[config.mk]
export PLATFORM = asap7
export DESIGN_NAME = layer_param_arbiter
export DESIGN_NICKNAME = d
export VERILOG_FILES = /design/src/rtl/layer_param_arbiter.sv
export SDC_FILE = /design/constraint.sdc
export NUM_CORES = 1
export LEC_CHECK = 0
export ABC_AREA = 1
export BUFFER_PORTS_ARGS = -buffer_cell BUFx2_ASAP7_75t_R
export CAP_MARGIN = 15
export CORE_UTILIZATION = 52
export CORNER = TC
export DETAILED_ROUTE_END_ITERATION = 7
export PLACE_DENSITY_LB_ADDON = 0.15
export SKIP_LAST_GASP = 1
export SYNTH_ARGS = -nofsm -noshare
export SYNTH_HDL_FRONTEND = slang
export SYNTH_SLANG_ARGS = --single-unit
[constraint.sdc]
# times in ps, capacitances in fF
create_clock -name clk -period 370 [get_ports clk]
set_input_delay 37 -clock clk [delete_from_list [all_inputs] [get_ports clk]]
set_output_delay 37 -clock clk [all_outputs]
set_load 5 [all_outputs]
[src/rtl/layer_param_arbiter.sv]
// ============================================================================
//  Module   : layer_param_arbiter
//  Purpose  : Shares one parameter-memory read port between NUM_REQ layer
//             engines. Bursts are granted one at a time and the read data is
//             routed back to the owner. Build option ARB_FIXED_PRIO_EN selects
//             fixed priority (lowest index wins) instead of round-robin.
//  Revision : 1.0 - initial release
// ============================================================================
`default_nettype none

module layer_param_arbiter #(
    parameter int NUM_REQ    = 3,
    parameter int ADDR_WIDTH = 10,
    parameter int DATA_WIDTH = 32,
    parameter int LEN_WIDTH  = 11,
    parameter int RD_LATENCY = 2
) (
    input  logic                          clk,
    input  logic                          rst,
    input  logic [NUM_REQ-1:0]            req_valid,
    output logic [NUM_REQ-1:0]            req_ready,
    input  logic [NUM_REQ*ADDR_WIDTH-1:0] req_addr,
    input  logic [NUM_REQ*LEN_WIDTH-1:0]  req_len,
    output logic                          mem_ren,
    output logic [ADDR_WIDTH-1:0]         mem_addr,
    input  logic [DATA_WIDTH-1:0]         mem_rdata,
    output logic [NUM_REQ-1:0]            rsp_valid,
    output logic [DATA_WIDTH-1:0]         rsp_data,
    output logic                          rsp_last,
    output logic                          busy
);

    localparam int c_IDX_W = (NUM_REQ > 1) ? $clog2(NUM_REQ) : 1;

    localparam logic [1:0] c_IDLE  = 2'd0;
    localparam logic [1:0] c_BURST = 2'd1;
    localparam logic [1:0] c_DRAIN = 2'd2;

    localparam logic [ADDR_WIDTH-1:0] c_ONE_ADDR = ADDR_WIDTH'(1);
    localparam logic [LEN_WIDTH-1:0]  c_ONE_LEN  = LEN_WIDTH'(1);

    logic [1:0]             r_state;
    logic [1:0]             w_next_state;

    logic [ADDR_WIDTH-1:0]  w_addr_arr [NUM_REQ];
    logic [LEN_WIDTH-1:0]   w_len_arr  [NUM_REQ];

    logic                   w_any;
    logic [c_IDX_W-1:0]     w_win;
    logic                   w_grant;
    logic [ADDR_WIDTH-1:0]  w_win_addr;
    logic [LEN_WIDTH-1:0]   w_win_len;

    logic [c_IDX_W-1:0]     r_id;
    logic [LEN_WIDTH-1:0]   r_len;
    logic [LEN_WIDTH-1:0]   r_cnt;
    logic                   r_mem_ren;
    logic                   r_mem_last;
    logic [ADDR_WIDTH-1:0]  r_mem_addr;

    logic                   r_pv  [RD_LATENCY];
    logic                   r_pl  [RD_LATENCY];
    logic [c_IDX_W-1:0]     r_pid [RD_LATENCY];
    logic                   w_pending;

    generate
        for (genvar i = 0; i < NUM_REQ; i++) begin : g_unpack
            assign w_addr_arr[i] = req_addr[i*ADDR_WIDTH +: ADDR_WIDTH];
            assign w_len_arr[i]  = req_len[i*LEN_WIDTH +: LEN_WIDTH];
        end
    endgenerate

`ifdef ARB_FIXED_PRIO_EN
    always_comb begin
        w_any = 1'b0;
        w_win = '0;
        for (int k = NUM_REQ - 1; k >= 0; k--) begin
            if (req_valid[k]) begin
                w_any = 1'b1;
                w_win = c_IDX_W'(k);
            end
        end
    end
`else
    localparam int c_CW = c_IDX_W + 1;

    logic [c_IDX_W-1:0] r_ptr;
    logic [c_CW-1:0]    w_cand;

    // Scan from the pointer upward, wrapping at NUM_REQ; first requester wins.
    always_comb begin
        w_any  = 1'b0;
        w_win  = '0;
        w_cand = '0;
        for (int k = 0; k < NUM_REQ; k++) begin
            w_cand = {1'b0, r_ptr} + c_CW'(k);
            if (w_cand >= c_CW'(NUM_REQ)) begin
                w_cand = w_cand - c_CW'(NUM_REQ);
            end
            if (!w_any && req_valid[w_cand[c_IDX_W-1:0]]) begin
                w_any = 1'b1;
                w_win = w_cand[c_IDX_W-1:0];
            end
        end
    end

    always_ff @(posedge clk or posedge rst) begin
        if (rst) begin
            r_ptr <= '0;
        end else if (w_grant) begin
            r_ptr <= (w_win == c_IDX_W'(NUM_REQ - 1)) ? '0 : w_win + c_IDX_W'(1);
        end
    end
`endif

    assign w_grant    = (r_state == c_IDLE) && w_any && !rst;
    assign w_win_addr = w_addr_arr[w_win];
    assign w_win_len  = w_len_arr[w_win];

    // Reads still to come back after this edge; the last stage is leaving now.
    always_comb begin
        w_pending = r_mem_ren;
        for (int i = 0; i < RD_LATENCY - 1; i++) begin
            w_pending = w_pending | r_pv[i];
        end
    end

    always_ff @(posedge clk or posedge rst) begin
        if (rst) begin
            r_state <= c_IDLE;
        end else begin
            r_state <= w_next_state;
        end
    end

    always_comb begin
        w_next_state = r_state;
        case (r_state)
            c_IDLE: begin
                if (w_grant && (w_win_len != '0)) begin
                    w_next_state = c_BURST;
                end
            end
            c_BURST: begin
                if (r_cnt == r_len) begin
                    w_next_state = c_DRAIN;
                end
            end
            c_DRAIN: begin
                if (!w_pending) begin
                    w_next_state = c_IDLE;
                end
            end
            default: w_next_state = c_IDLE;
        endcase
    end

    always_comb begin
        req_ready = '0;
        busy      = (r_state != c_IDLE);
        if (w_grant) begin
            req_ready[w_win] = 1'b1;
        end
    end

    // r_cnt counts reads already placed on the port, including the current one.
    always_ff @(posedge clk or posedge rst) begin
        if (rst) begin
            r_id       <= '0;
            r_len      <= '0;
            r_cnt      <= '0;
            r_mem_ren  <= 1'b0;
            r_mem_last <= 1'b0;
            r_mem_addr <= '0;
        end else if (w_grant) begin
            r_id       <= w_win;
            r_len      <= w_win_len;
            r_mem_addr <= w_win_addr;
            r_cnt      <= (w_win_len != '0) ? c_ONE_LEN : '0;
            r_mem_ren  <= (w_win_len != '0);
            r_mem_last <= (w_win_len == c_ONE_LEN);
        end else if ((r_state == c_BURST) && (r_cnt != r_len)) begin
            r_mem_ren  <= 1'b1;
            r_mem_addr <= r_mem_addr + c_ONE_ADDR;
            r_cnt      <= r_cnt + c_ONE_LEN;
            r_mem_last <= ((r_cnt + c_ONE_LEN) == r_len);
        end else begin
            r_mem_ren  <= 1'b0;
            r_mem_last <= 1'b0;
        end
    end

    always_ff @(posedge clk or posedge rst) begin
        if (rst) begin
            for (int i = 0; i < RD_LATENCY; i++) begin
                r_pv[i]  <= 1'b0;
                r_pl[i]  <= 1'b0;
                r_pid[i] <= '0;
            end
        end else begin
            r_pv[0]  <= r_mem_ren;
            r_pl[0]  <= r_mem_last;
            r_pid[0] <= r_id;
            for (int i = 1; i < RD_LATENCY; i++) begin
                r_pv[i]  <= r_pv[i-1];
                r_pl[i]  <= r_pl[i-1];
                r_pid[i] <= r_pid[i-1];
            end
        end
    end

    generate
        for (genvar i = 0; i < NUM_REQ; i++) begin : g_rsp
            assign rsp_valid[i] = r_pv[RD_LATENCY-1] && (r_pid[RD_LATENCY-1] == c_IDX_W'(i));
        end
    endgenerate

    assign rsp_last = r_pv[RD_LATENCY-1] && r_pl[RD_LATENCY-1];
    assign rsp_data = mem_rdata;
    assign mem_ren  = r_mem_ren;
    assign mem_addr = r_mem_addr;

endmodule

`default_nettype wire

==> results, run 1 <==
- The biggest area contributor in the post-synthesis netlist is DFFASRHQNx1.
- After floorplanning, the core was divided into 37 placement rows.
- Among all stages on the critical path, the largest delay is contributed by DFFASRHQNx1.
- The clock transition at the registers of the reported paths is 44 ps.
- Of the synthesized area, sequential elements account for 0.332.
- The number of buffers created by CTS is 5.
- The detailed router finished its first iteration with 91 violations.
- The library cell used most frequently in the layout, excluding fill and tap cells, is BUFx2.
- The number of buffers on the longest clock path is 2.
- For this run, asynchronously set or reset flops after synthesis account for 1.00.
- Of all nets on the critical path, the largest fanout is 6.
- The count of nets left with antenna violations once routing finished came out at 0.
- The core region is 101 sq um.
- The worst register-to-register path ends at r_state[0]$_DFFE_PP0P_.
- The number of diodes added for antenna fixing is 0.
- TritonCTS built the clock tree.
- In this run the worst hold path is classified as input pin to register.
- Counting cells, the worst reg-to-reg path comes to 14.
- The area of all placed cells without fillers is roughly 66 sq um.
- Derived from the worst setup path, the maximum achievable clock frequency is about 2700 MHz.
- Clock latency on the worst-skew pair, taken at its later pin, is 60 ps.
- The width of the die is 12.2 um.
- The DRC violations left is 0.
- In the global route stage, overall resource usage came out at 0.0976.
- At the end of routability-driven placement, the weighted congestion stood at 0.556.
- The hold path endpoint is mem_addr[0]$_DFFE_PP0P_.
- Dividing total power by cell area gives a power density of 17800 nW/um^2.
- The floorplan step defined a die boundary enclosing 148 sq um.
- From bottom edge to top edge, the die measures 12.2 um.
- Setup violations remaining at the end of the flow were counted as 4.
- Setup repair after global routing could not meet its margin everywhere.
- The sum of negative setup slack is -18.6 ps.
- The area growth from synthesis to layout is 23.7%.
- The number of max-cap violations is 0.
- The via count of the first global-routing pass is 3985.
- The total congestion overflow after global routing is 0.
- The startpoint identified for the worst hold timing path is req_addr[20].
- The worst hold-check slack is between 4 and 5 ps.
- The total routed wirelength is 1.17 mm.
- The buffer cell driving the clock tree root is BUFx2.
- The H-tree was split into 2 levels.
- The first detailed-routing pass took 3 iterations.
- The placement-stage cell area is 62.3 sq um.
- For this run, the slowest stage of the critical path takes 67 ps.
- The largest vdd supply drop is 6.58 mV.
- The worst setup path is captured at an output pin.
- The count of warnings emitted by yosys is 1.
- Yosys attributes the largest share of cell area to DFFASRHQNx1 33%, AOI21x1 6.1%, BUFx2 5.8%, AO21x1 5.2%, NOR2x1 5.2%.
- The startpoint type of the worst setup path is a register.
- The effective utilization at floorplan is 0.533.
- The setup slack of the critical path after layout is -4.86 ps.
- The final number of hold-violating endpoints is 0.
- The synthesized design contains 47 register bits.
- The slew of the pin with the lowest slew margin is ~210 ps.
- At the worst endpoint, the arrival time is 338 ps.
- During placement, the flow inserted port buffers numbering 86.
- The setup slack of the most critical reg-to-reg path is -5 ps.
- The portion of synthesized cell area occupied by the leading cell type is 0.332.
- The post-place setup slack is ~2.5 ps.
- The largest clock skew in the final design is 6.10 ps.
- Detailed placement finished with a half-perimeter wire length of 921 um.
- The number of pins with negative max-slew slack in the final report is 0.
- In the synthesized netlist, the number of instances is 423.
- In the synthesized netlist the dominant register cell turns out to be DFFASRHQNx1.
- The worst pin sits at a relative slew slack of 0.354.
- The critical path is of the register to output pin type.
- The number of distinct library cells after synthesis is 39.
- The final reports fail on negative setup slack.
- Traced cell by cell, the critical path runs through BUFx6f, INVx6, NAND2x2, INVx1, OR5x1, NAND2x2, BUFx6f, AND2x4, BUFx6f.
- For this run, the post-layout net count is 656.
- The first global-routing pass estimated approximately 1.8 mm of wire.
- The filler cells instantiated in the layout total between 500 and 600.
- For this design the top-level I/O count stands at 151.
- The via total after detailed routing is 4075.
- Dividing the detail-routed wire length by the instance count gives 1.86 um.
- The clock drives 47 sinks.
- The number of cells traversed by the worst hold path is 4.
- The routed via count divided by cell count is 6.47.
- The maximum number of pins on one net before global-route repair is 48.
- In this run the cell area of the synthesized design comes to around 54 sq um.
- In the finished design, the share of the clock period the worst path needs comes to 1.01.
- In the layout the commonest cells are 91 x BUFx2, 50 x INVx1, 47 x DFFASRHQNx1, 47 x TIEHIx1.
- The critical path startpoint is r_ptr[1]$_DFFE_PP0P_.
- The cell type with the highest occurrence count on the critical path is BUFx6f.
- The mean area per synthesized cell is about 0.13 sq um.
- The flow ran to the end, but the final reports show violations.
- In the final layout, the share of cells above drive strength 1 is 0.401.
- Data on the critical path is required at its endpoint by roughly 330 ps.
- The worst path in the final design needs a cycle of 375 ps, including I/O delays and setup.
- Counting tap cells, the placed design contains a total of 600 instances.
- The launch instance of the worst register-to-register path is r_ptr[1]$_DFFE_PP0P_.
- The total leakage power is 50.5 nW.
- The number of standard cells in the final layout excluding fillers is 630.
-- cell type report --
cell class | instances | area, sq um | area share
clock buffers | 7 | 0.744 | 0.0112
inverters | 56 | 2.70 | 0.0406
multi-input cells | 268 | 29.4 | 0.443
flip-flops and latches | 47 | 17.8 | 0.268
well taps | 74 | 2.16 | 0.0325
tie cells | 47 | 2.06 | 0.0309
repair buffers | 131 | 11.6 | 0.174
-- through the flow --
step | util | power (mW)
after floorplan | - | 0.909
after global placement | 0.617 | 1.00
after detailed placement | 0.617 | 1.01
after CTS | 0.648 | 1.15
after global routing | 0.659 | 1.23
final | 0.659 | 1.18
-- flip-flops by register name, indices dropped and copies added (netlist names) --
name,flops
r_cnt,11
mem_addr,10
r_ptr,2
r_pl,2
r_mem_last,1
r_state,2
mem_ren,1
r_pv,2
r_len,11
r_id,1
r_pid,4
-- what timing repair did --
item	in CTS	in global routing
resized for setup	17	9
setup buffers	14	6
hold buffers	3	0
endpoints found under the setup margin	4	10
pin swaps	9	3
hold endpoints to repair	2	0
-- where the power goes --
part / switching [mW] / internal (mW)
sequential: 0.0454 / 0.216
combinational: 0.451 / 0.388
clock: 0.0498 / 0.0341
-- synth_stat cells (2+ instances only) --
| library cell | count |
|---|---|
| INVx1 | 51 |
| DFFASRHQNx1 | 47 |
| BUFx2 | 43 |
| AO21x1 | 32 |
| NOR2x1 | 32 |
| NAND2x1 | 31 |
| AOI21x1 | 28 |
| OA21x2 | 20 |
| AND2x2 | 19 |
| OAI21x1 | 19 |
| AND3x1 | 12 |
| XNOR2x2 | 11 |
| AOI22x1 | 8 |
| NAND3x1 | 8 |
| OA211x2 | 7 |
| OR3x1 | 7 |
| AO32x1 | 5 |
| BUFx3 | 4 |
| OR2x2 | 4 |
| XOR2x2 | 4 |
| BUFx6f | 3 |
| NAND2x2 | 3 |
| NOR3x1 | 3 |
| AND4x1 | 2 |
| INVx3 | 2 |
| NAND3x2 | 2 |
| NOR2x2 | 2 |
| OR4x1 | 2 |
| OR5x1 | 2 |
-- worst max-delay path by stage --
stage | end | slack [ps] | cells after the start
finish | req_ready[2] | -5 | 9
global route | req_ready[0] | -20 | 11
CTS | req_ready[1] | -5 | 10
detailed placement | r_state[0]$_DFFE_PP0P_ | 3 | 13
global placement | r_state[0]$_DFFE_PP0P_ | 8 | 13
floorplan | mem_ren$_DFF_PP0_ | 18 | 13
-- critical path: cells and delay by family, from the launching register on --
family / cells / cell delay (ps)
buffers and inverters: 5 / 92
and+or+nand+nor: 4 / 115
DFF: 1 / 67
-- logic make-up after synthesis --
family / after synthesis / share of synthesized area
AND/OR/NAND/NOR: 131 / 0.248
buffers and inverters: 107 / 0.127
XOR/XNOR: 15 / 0.0448
flip-flops: 47 / 0.332
AO/OA/AOI/OAI: 122 / 0.248
other: 1 / 0.000814
-- per-layer routing --
metal | GRT usage | share of wire | routed length, um | vias up
M7 | 0 | 0 | 0 | -
M6 | 0.00254 | 0.00086 | 1 | 0
M5 | 0.0345 | 0.052 | 61 | 12
M4 | 0.0476 | 0.12 | 137 | 101
M3 | 0.195 | 0.49 | 567 | 245
M2 | 0.201 | 0.34 | 401 | 2141
M1 | - | - | - | 1576
(Power assumes the default switching activity.)
==> run 2: changes to the inputs <==
--- a/config.mk
+++ b/config.mk
@@ -8,11 +8,12 @@
 export ABC_AREA = 1
 export BUFFER_PORTS_ARGS = -buffer_cell BUFx2_ASAP7_75t_R
 export CAP_MARGIN = 15
-export CORE_UTILIZATION = 52
+export CORE_UTILIZATION = 32
 export CORNER = TC
 export DETAILED_ROUTE_END_ITERATION = 7
 export PLACE_DENSITY_LB_ADDON = 0.15
 export SKIP_LAST_GASP = 1
+export SLEW_MARGIN = 15
 export SYNTH_ARGS = -nofsm -noshare
 export SYNTH_HDL_FRONTEND = slang
 export SYNTH_SLANG_ARGS = --single-unit
==> run 2 against run 1 <==
Worst setup slack got worse by 9.1 ps. The run still ends with negative setup slack unresolved. First-iteration DRC count is 42% lower. Sequential share of layout area fell by 0.23 points. Non-clock buffer count is 1 higher. Global-route usage decreased by 3.1 points. Sequential power rose by 3%. Highest routed layer unchanged.
==> results, run 2 (synthesis gave the netlist of run 1 again) <==
- The fraction of layout cells with a size suffix above 1 came to 0.398 (was 0.401).
- The end of the critical path is req_ready[0] (was req_ready[2]).
- The final number of hold-violating endpoints is 0 (unchanged).
- The classification of the worst setup path was register to output pin (unchanged).
- The footprint of the flip-flops and latches is 17.8 sq um (unchanged).
- The capturing point of the worst reg2reg path was r_cnt[0]$_DFFE_PP0P_ (was r_state[0]$_DFFE_PP0P_).
- Failing checks: negative setup slack (unchanged).
- The startpoint type of the worst setup path is a register (unchanged).
- The worst hold path class was input pin to register (unchanged).
- The total of buffers placed on input and output ports is 86 (unchanged).
- The worst reg-to-reg path cell count is 13 (was 14).
- The DRC violations left came to 0 (unchanged).
- The fill cell total of the finished layout is 891 (was 566).
- The number of pins with negative max-slew slack in the final report is 0 (unchanged).
- The clock transition at the registers of the reported paths is 29 ps (was 44 ps).
- The launch instance of the worst register-to-register path is r_ptr[0]$_DFFE_PP0P_ (was r_ptr[1]$_DFFE_PP0P_).
- The area of the core region is 164 sq um (was 101 sq um).
- The data arrival time of the critical path was 347 ps (was 338 ps).
- The via total after detailed routing is 4000 (was 4075).
- The number of buffers created by CTS is 5 (unchanged).
- The number of standard cells in the final layout excluding fillers came to 652 (was 630).
- The fraction of the core area covered by cells at the end of the flow was 0.409 (was 0.659).
- The setup slack of the critical path after layout came to -14.0 ps (was -4.86 ps).
- The post-place setup slack was -0.0901 ps (was 2.54 ps).
- The total power draw is 1.21 mW (was 1.18 mW).
- The average wire per standard cell came to 1.86 um (about the same).
- The total congestion overflow after global routing is 0 (unchanged).
- The total leakage power came to 50.3 nW (was 50.5 nW).
- The routability-driven placement congestion ratio is 0.530 (was 0.556).
- The number of H-tree levels is 2 (unchanged).
- Run status: finished, violations left (unchanged).
- The width of the die was 15.0 um (was 12.2 um).
- The worst hold-check slack is 10.3 ps (was 4.53 ps).
- The setup slack of the most critical reg-to-reg path is -13 ps (was -5 ps).
- The number of nets with antenna violations after detailed routing is 0 (unchanged).
- The placed wire-length estimate came to 967 um (was 921 um).
- The total routed wirelength is 1.22 mm (was 1.17 mm).
- The largest clock skew in the final design is 4.03 ps (was 6.10 ps).
- The final worst-path cycle share is 1.04 (was 1.01).
- The maximum net fanout on the critical path was 3 (was 6).
- The buffer cell driving the clock tree root is BUFx4 (was BUFx2).
- The area occupied by multi-input gates is 29.3 sq um (was 29.4 sq um).
- The placement-stage cell area is 63.3 sq um (was 62.3 sq um).
- The source-to-sink clock delay at the later pin of the worst-skew pair was 60 ps (about the same).
- The clock tree from TritonCTS is done (unchanged).
- The routed via count divided by cell count is 6.13 (was 6.47).
- The number of buffers on the longest clock path is 2 (unchanged).
- The critical path capture point type is an output pin (unchanged).
- The top-level port count is 151 (unchanged).
- The sum of negative setup slack came to -57.7 ps (was -18.6 ps).
- The most common cell after layout, fill and taps aside is BUFx2 (unchanged).
- Setup repair after global routing missed its margin: yes (unchanged).
- The highest attainable clock frequency is 2600 MHz (was 2670 MHz).
- The area of all placed cells without fillers is 67.0 sq um (was 66.5 sq um).
- The via count of the first global-routing pass is 3925 (was 3985).
- The number of sinks on the clock net is 47 (unchanged).
- The starting DRC count in detailed routing is 53 (was 91).
- The largest vdd supply drop is 3.72 mV (was 6.58 mV).
- The power density of the placed cells is 18000 nW/um^2 (was 17800 nW/um^2).
- The maximum number of pins on one net before global-route repair was 48 (unchanged).
- The length of the first detailed-routing pass in iterations is 2 (was 3).
- The area growth from synthesis to final layout is 24.7% (was 23.7%).
- The first-pass GRT wire length is 1.93 mm (was 1.85 mm).
- The placement row count is 47 (was 37).
- The height of the die was 15.0 um (was 12.2 um).
- The effective utilization at floorplan is 0.328 (was 0.533).
- The combined global-route utilization of all metal layers is 0.0670 (was 0.0976).
- The worst max-slew margin expressed relative to the limit came to 0.334 (was 0.354).
- The shortest period the worst path allows is 384 ps (was 375 ps).
- The slew of the pin with the lowest slew margin is 213 ps (was 207 ps).
- Commonest cells after routing, fill and taps aside: 86 x BUFx2, 50 x INVx1, 47 x DFFASRHQNx1, 47 x TIEHIx1 (was 91 x BUFx2, 50 x INVx1, 47 x DFFASRHQNx1, 47 x TIEHIx1).
- The number of max-cap violations is 0 (unchanged).
- The die area is 224 sq um (was 148 sq um).
- The required time of the critical path is 333 ps (about the same).
- The number of diodes added for antenna fixing is 0 (unchanged).
- The number of nets in the layout came to 657 (was 656).
- The number of setup violations in the final report is 5 (was 4).
- The critical path startpoint was r_ptr[0]$_DFFE_PP0P_ (was r_ptr[1]$_DFFE_PP0P_).
- The number of instances in the placed design is 624 (was 600).
==> run 2: final cells by class <==
type / count / share of cell area
inverters: 56 / 0.0400
tie cells: 47 / 0.0307
repair buffers: 132 / 0.169
flip-flops and latches: 47 / 0.266
clock inverters: 1 / 0.00174
clock buffers: 7 / 0.0137
well taps: 94 / 0.0409
multi-input cells: 268 / 0.438
==> run 2: worst min-delay path by stage <==
stage	from	to	slack (ps)	cells after the start
2_1_floorplan	req_addr[20]	mem_addr[0]$_DFFE_PP0P_	43	2
3_3_place_gp	r_pid[2]$_DFF_PP0_	r_pid[0]$_DFF_PP0_	47	1
3_5_place_dp	r_pid[2]$_DFF_PP0_	r_pid[0]$_DFF_PP0_	47	1
4_1_cts	req_addr[24]	mem_addr[4]$_DFFE_PP0P_	8	4
5_1_grt	req_addr[22]	mem_addr[2]$_DFFE_PP0P_	7	4
6_report	req_addr[22]	mem_addr[2]$_DFFE_PP0P_	10	4
==> run 2: where the power goes <==
| group | switching, mW | internal [mW] | leakage [nW] |
|---|---|---|---|
| Clock | 0.0533 | 0.0491 | 1.36 |
| Combinational | 0.447 | 0.388 | 41.3 |
| Sequential | 0.0512 | 0.217 | 7.61 |
| Total | 0.552 | 0.654 | 50.3 |
==> run 2: per-layer routing <==
layer / share of wire / vias up / wire [um] / global-route usage
M5: 0.053 / 16 / 65 / 0.0251
M2: 0.42 / 2152 / 505 / 0.153
M4: 0.067 / 95 / 82 / 0.0225
M1: - / 1578 / - / -
M3: 0.46 / 159 / 558 / 0.126
M7: 0 / - / 0 / 0
M6: 0.0025 / 0 / 3 / 0.00255
==> run 2: worst max-delay path, cell delays in order, from the launching register on <==
cell	delay, ps
DFFASRHQNx1	82
INVx3	20
BUFx6f	21
NAND3x2	10
NAND2x1	16
NOR2x1	14
NAND3x1	25
NAND3x2	22
INVx4	14
BUFx12f	17
AND3x4	25
BUFx6f	19
==> run 2: repair_timing <==
action | 4_1_cts | 5_1_grt
setup endpoints to repair | 5 | 7
cloned | 1 | 0
endpoints found under the hold margin | 2 | 0
gates resized for setup | 21 | 2
setup buffers | 12 | 5
hold buffers | 3 | 0
pin swaps | 14 | 7
==> run 3: changes to the inputs <==
--- a/config.mk
+++ b/config.mk
@@ -8,7 +8,8 @@
 export ABC_AREA = 1
 export BUFFER_PORTS_ARGS = -buffer_cell BUFx2_ASAP7_75t_R
 export CAP_MARGIN = 15
-export CORE_UTILIZATION = 32
+export CORE_MARGIN = 1
+export CORE_UTILIZATION = 45
 export CORNER = TC
 export DETAILED_ROUTE_END_ITERATION = 7
 export PLACE_DENSITY_LB_ADDON = 0.15
==> run 3 against run 2 <==
First-iteration DRC count increased by 42%. Register-to-register slack improved by 8 ps. Count of clock-buffer cells in the layout decreased by 2. Via count increased by 0.70%. Final cell count decreased by 2.8%. Combinational power decreased by 3.7%. Highest routed layer unchanged. Clock power decreased by 17%. The run still ends with negative setup slack unresolved. Worst setup slack improved by 1.5 ps. Power decreased by 4.5%. Non-clock buffer count decreased by 4. Sequential power decreased by 2%. Global-route usage increased by 2.0 points.
==> results, run 3 (synthesis gave the netlist of run 1 again) <==
- The via total after detailed routing is 4028 (was 4000).
- The number of setup violations in the final report is 4 (was 5).
- Worst path cell trace: BUFx3, BUFx6f, NOR3x2, NOR2x1, NAND2x1, NAND3x1, NAND3x2, INVx4, BUFx6f, AND3x4, BUFx6f (was INVx3, BUFx6f, NAND3x2, NAND2x1, NOR2x1, NAND3x1, NAND3x2, INVx4, BUFx12f, AND3x4, BUFx6f).
- Failing checks: negative setup slack (unchanged).
- The number of instances in the placed design was 607 (was 624).
- Setup repair after global routing missed its margin: yes (unchanged).
- The via count of the first global-routing pass is 3980 (was 3925).
- The starting DRC count in detailed routing came to 75 (was 53).
- The width of the die came to 12.9 um (was 15.0 um).
- The total of buffers placed on input and output ports came to 86 (unchanged).
- The routability-driven placement congestion ratio is 0.544 (was 0.530).
- The post-place setup slack was 2.51 ps (was -0.0901 ps).
- The number of buffers on the longest clock path came to 2 (unchanged).
- The top-level port count is 151 (unchanged).
- The effective utilization at floorplan is 0.458 (was 0.328).
- The area of all placed cells without fillers came to 65.9 sq um (was 67.0 sq um).
- The most common cell after layout, fill and taps aside was BUFx2 (unchanged).
- The average wire per standard cell is 1.82 um (was 1.86 um).
- The highest attainable clock frequency is 2610 MHz (was 2600 MHz).
- The cell at the slowest stage of the critical path was DFFASRHQNx1 (unchanged).
- The placed wire-length estimate came to 931 um (was 967 um).
- Run status: finished, violations left (unchanged).
- The number of max-cap violations was 0 (unchanged).
- The largest vdd supply drop is 8.91 mV (was 3.72 mV).
- The total leakage power is 49.1 nW (was 50.3 nW).
- The length of the first detailed-routing pass in iterations is 3 (was 2).
- The worst stage delay on the critical path is 73 ps (was 82 ps).
- The routed via count divided by cell count is 6.35 (was 6.13).
- The setup slack of the critical path after layout was -12.5 ps (was -14.0 ps).
- The slew of the pin with the lowest slew margin is 204 ps (was 213 ps).
- The clock tree from TritonCTS is done (unchanged).
- The required time of the critical path is 333 ps (about the same).
- The worst max-slew margin expressed relative to the limit is 0.363 (was 0.334).
- The placement-stage cell area is 62.5 sq um (was 63.3 sq um).
- The DRC violations left is 0 (unchanged).
- The power share of the combinational group is 0.698 (was 0.692).
- The data arrival time of the critical path is 346 ps (was 347 ps).
- The number of buffers created by CTS is 5 (unchanged).
- The number of nets in the layout came to 653 (was 657).
- The height of the die is 12.9 um (was 15.0 um).
- Counting stages on the worst path, the most repeated cell is BUFx6f.
- The fraction of layout cells with a size suffix above 1 is 0.395 (was 0.398).
- The power spent charging and discharging nets is 543 uW (was 552 uW).
- The total power draw was 1.15 mW (was 1.21 mW).
- The number of pins with negative max-slew slack in the final report is 0 (unchanged).
- The buffer cell driving the clock tree root is BUFx4 (unchanged).
- The first-pass GRT wire length came to 1.88 mm (was 1.93 mm).
- The critical path capture point type is an output pin (unchanged).
- The shortest period the worst path allows was 382 ps (was 384 ps).
- Commonest cells after routing, fill and taps aside: 86 x BUFx2, 50 x INVx1, 47 x DFFASRHQNx1, 47 x TIEHIx1 (unchanged).
- The fraction of the core area covered by cells at the end of the flow is 0.562 (was 0.409).
- The maximum net fanout on the critical path was 4 (was 3).
- The number of sinks on the clock net is 47 (unchanged).
- The area growth from synthesis to final layout is 22.6% (was 24.7%).
- The number of diodes added for antenna fixing was 0 (unchanged).
- The worst hold path class is input pin to register (unchanged).
- The source-to-sink clock delay at the later pin of the worst-skew pair came to 60 ps (about the same).
- The power density of the placed cells is 17500 nW/um^2 (was 18000 nW/um^2).
- The number of nets with antenna violations after detailed routing came to 0 (unchanged).
- The portion of total power attributed to sequential cells was 0.228 (was 0.223).
- The clock share of power is 0.074 (was 0.085).
- The internal power summed over all cells is 609 uW (was 654 uW).
- The clock transition at the registers of the reported paths is 31 ps (was 29 ps).
- The number of standard cells in the final layout excluding fillers was 634 (was 652).
- The area of the core region is 117 sq um (was 164 sq um).
- The total congestion overflow after global routing was 0 (unchanged).
- The maximum number of pins on one net before global-route repair is 48 (unchanged).
- The startpoint type of the worst setup path is a register (unchanged).
- The final worst-path cycle share is 1.03 (was 1.04).
- The combined global-route utilization of all metal layers was 0.0875 (was 0.0670).
- The switching fraction of total power is 0.471 (was 0.458).
- The largest clock skew in the final design came to 5.13 ps (was 4.03 ps).
- The total routed wirelength is 1.15 mm (was 1.22 mm).
- The classification of the worst setup path is register to output pin (unchanged).
- The final number of hold-violating endpoints is 0 (unchanged).
- The placement row count is 40 (was 47).
- The number of H-tree levels was 2 (unchanged).
- The die area is 167 sq um (was 224 sq um).
## run 3: cell types whose count changed in the layout (fill, tap and decap cells not counted), moves of 2 or more
| cell | before | now |
|---|---|---|
| BUFx3 | 32 | 28 |
| BUFx10 | 3 | 0 |
| BUFx6f | 9 | 12 |
| BUFx12f | 2 | 0 |
## run 3: what timing repair did
action | 4_1_cts | 5_1_grt
resized for setup | 20 | 3
pin swaps | 12 | 13
hold endpoints to repair | 2 | 0
cloned | 0 | 0
hold buffers | 3 | 0
setup buffers | 13 | 7
setup endpoints to repair | 3 | 12
## run 3: worst max-delay path: cells and delay by family, from the launching register on
kind / cells / cell delay (ps)
flops: 1 / 73
buf+inv: 5 / 104
simple gates: 6 / 104
## run 3: layer usage
| metal | wire length, um | vias up | part of all wire | global-route usage |
|---|---|---|---|---|
| M6 | 6 | 0 | 0.0052 | 0.00642 |
| M4 | 120 | 88 | 0.10 | 0.0402 |
| M3 | 542 | 234 | 0.47 | 0.170 |
| M7 | 0 | - | 0 | 0 |
| M1 | - | 1569 | - | - |
| M5 | 58 | 24 | 0.050 | 0.0291 |
| M2 | 425 | 2113 | 0.37 | 0.188 |
## run 3: path summary, 6_finish.rpt
path	from	to	slack, ps	cells past startpoint
setup / recovery	r_ptr[0]$_DFFE_PP0P_	req_ready[0]	-12	11
hold / removal	req_addr[20]	mem_addr[0]$_DFFE_PP0P_	8	4
setup reg to reg	r_ptr[0]$_DFFE_PP0P_	r_state[0]$_DFFE_PP0P_	-5	15
hold reg to reg	r_pl[1]$_DFF_PP0_	r_pl[0]$_DFF_PP0_	46	1
max in group asynchronous	rst	mem_addr[9]$_DFFE_PP0P_	303	2
min in group asynchronous	rst	r_pid[0]$_DFF_PP0_	26	2
## run 3: final cells by class
| type | count | area (sq um) |
|---|---|---|
| fill | 643 | 51.4 |
| multi-input combinational | 268 | 29.5 |
| sequential | 47 | 17.8 |
| timing repair buffer | 128 | 10.7 |
| inverter | 56 | 2.68 |
| tap | 80 | 2.33 |
| tie | 47 | 2.06 |
| clock buffer | 5 | 0.510 |
| clock inverter | 3 | 0.292 |
## run 3: through the flow
stage	hold WS [ps]	setup TNS, ps
6_report	8.36	-21.5
5_1_grt	5.83	-137
4_1_cts	7.91	-63.1
3_5_place_dp	47.8	0
3_3_place_gp	46.7	0
2_1_floorplan	42.8	0
## run 3: power by group through the flow
stage | sequential [mW] | clock, mW | combinational [mW]
6_report | 0.263 | 0.0848 | 0.804
5_1_grt | 0.268 | 0.0910 | 0.844
4_1_cts | 0.263 | 0.0865 | 0.798
3_5_place_dp | 0.268 | 0 | 0.749
3_3_place_gp | 0.267 | 0 | 0.745
2_1_floorplan | 0.261 | 0 | 0.648
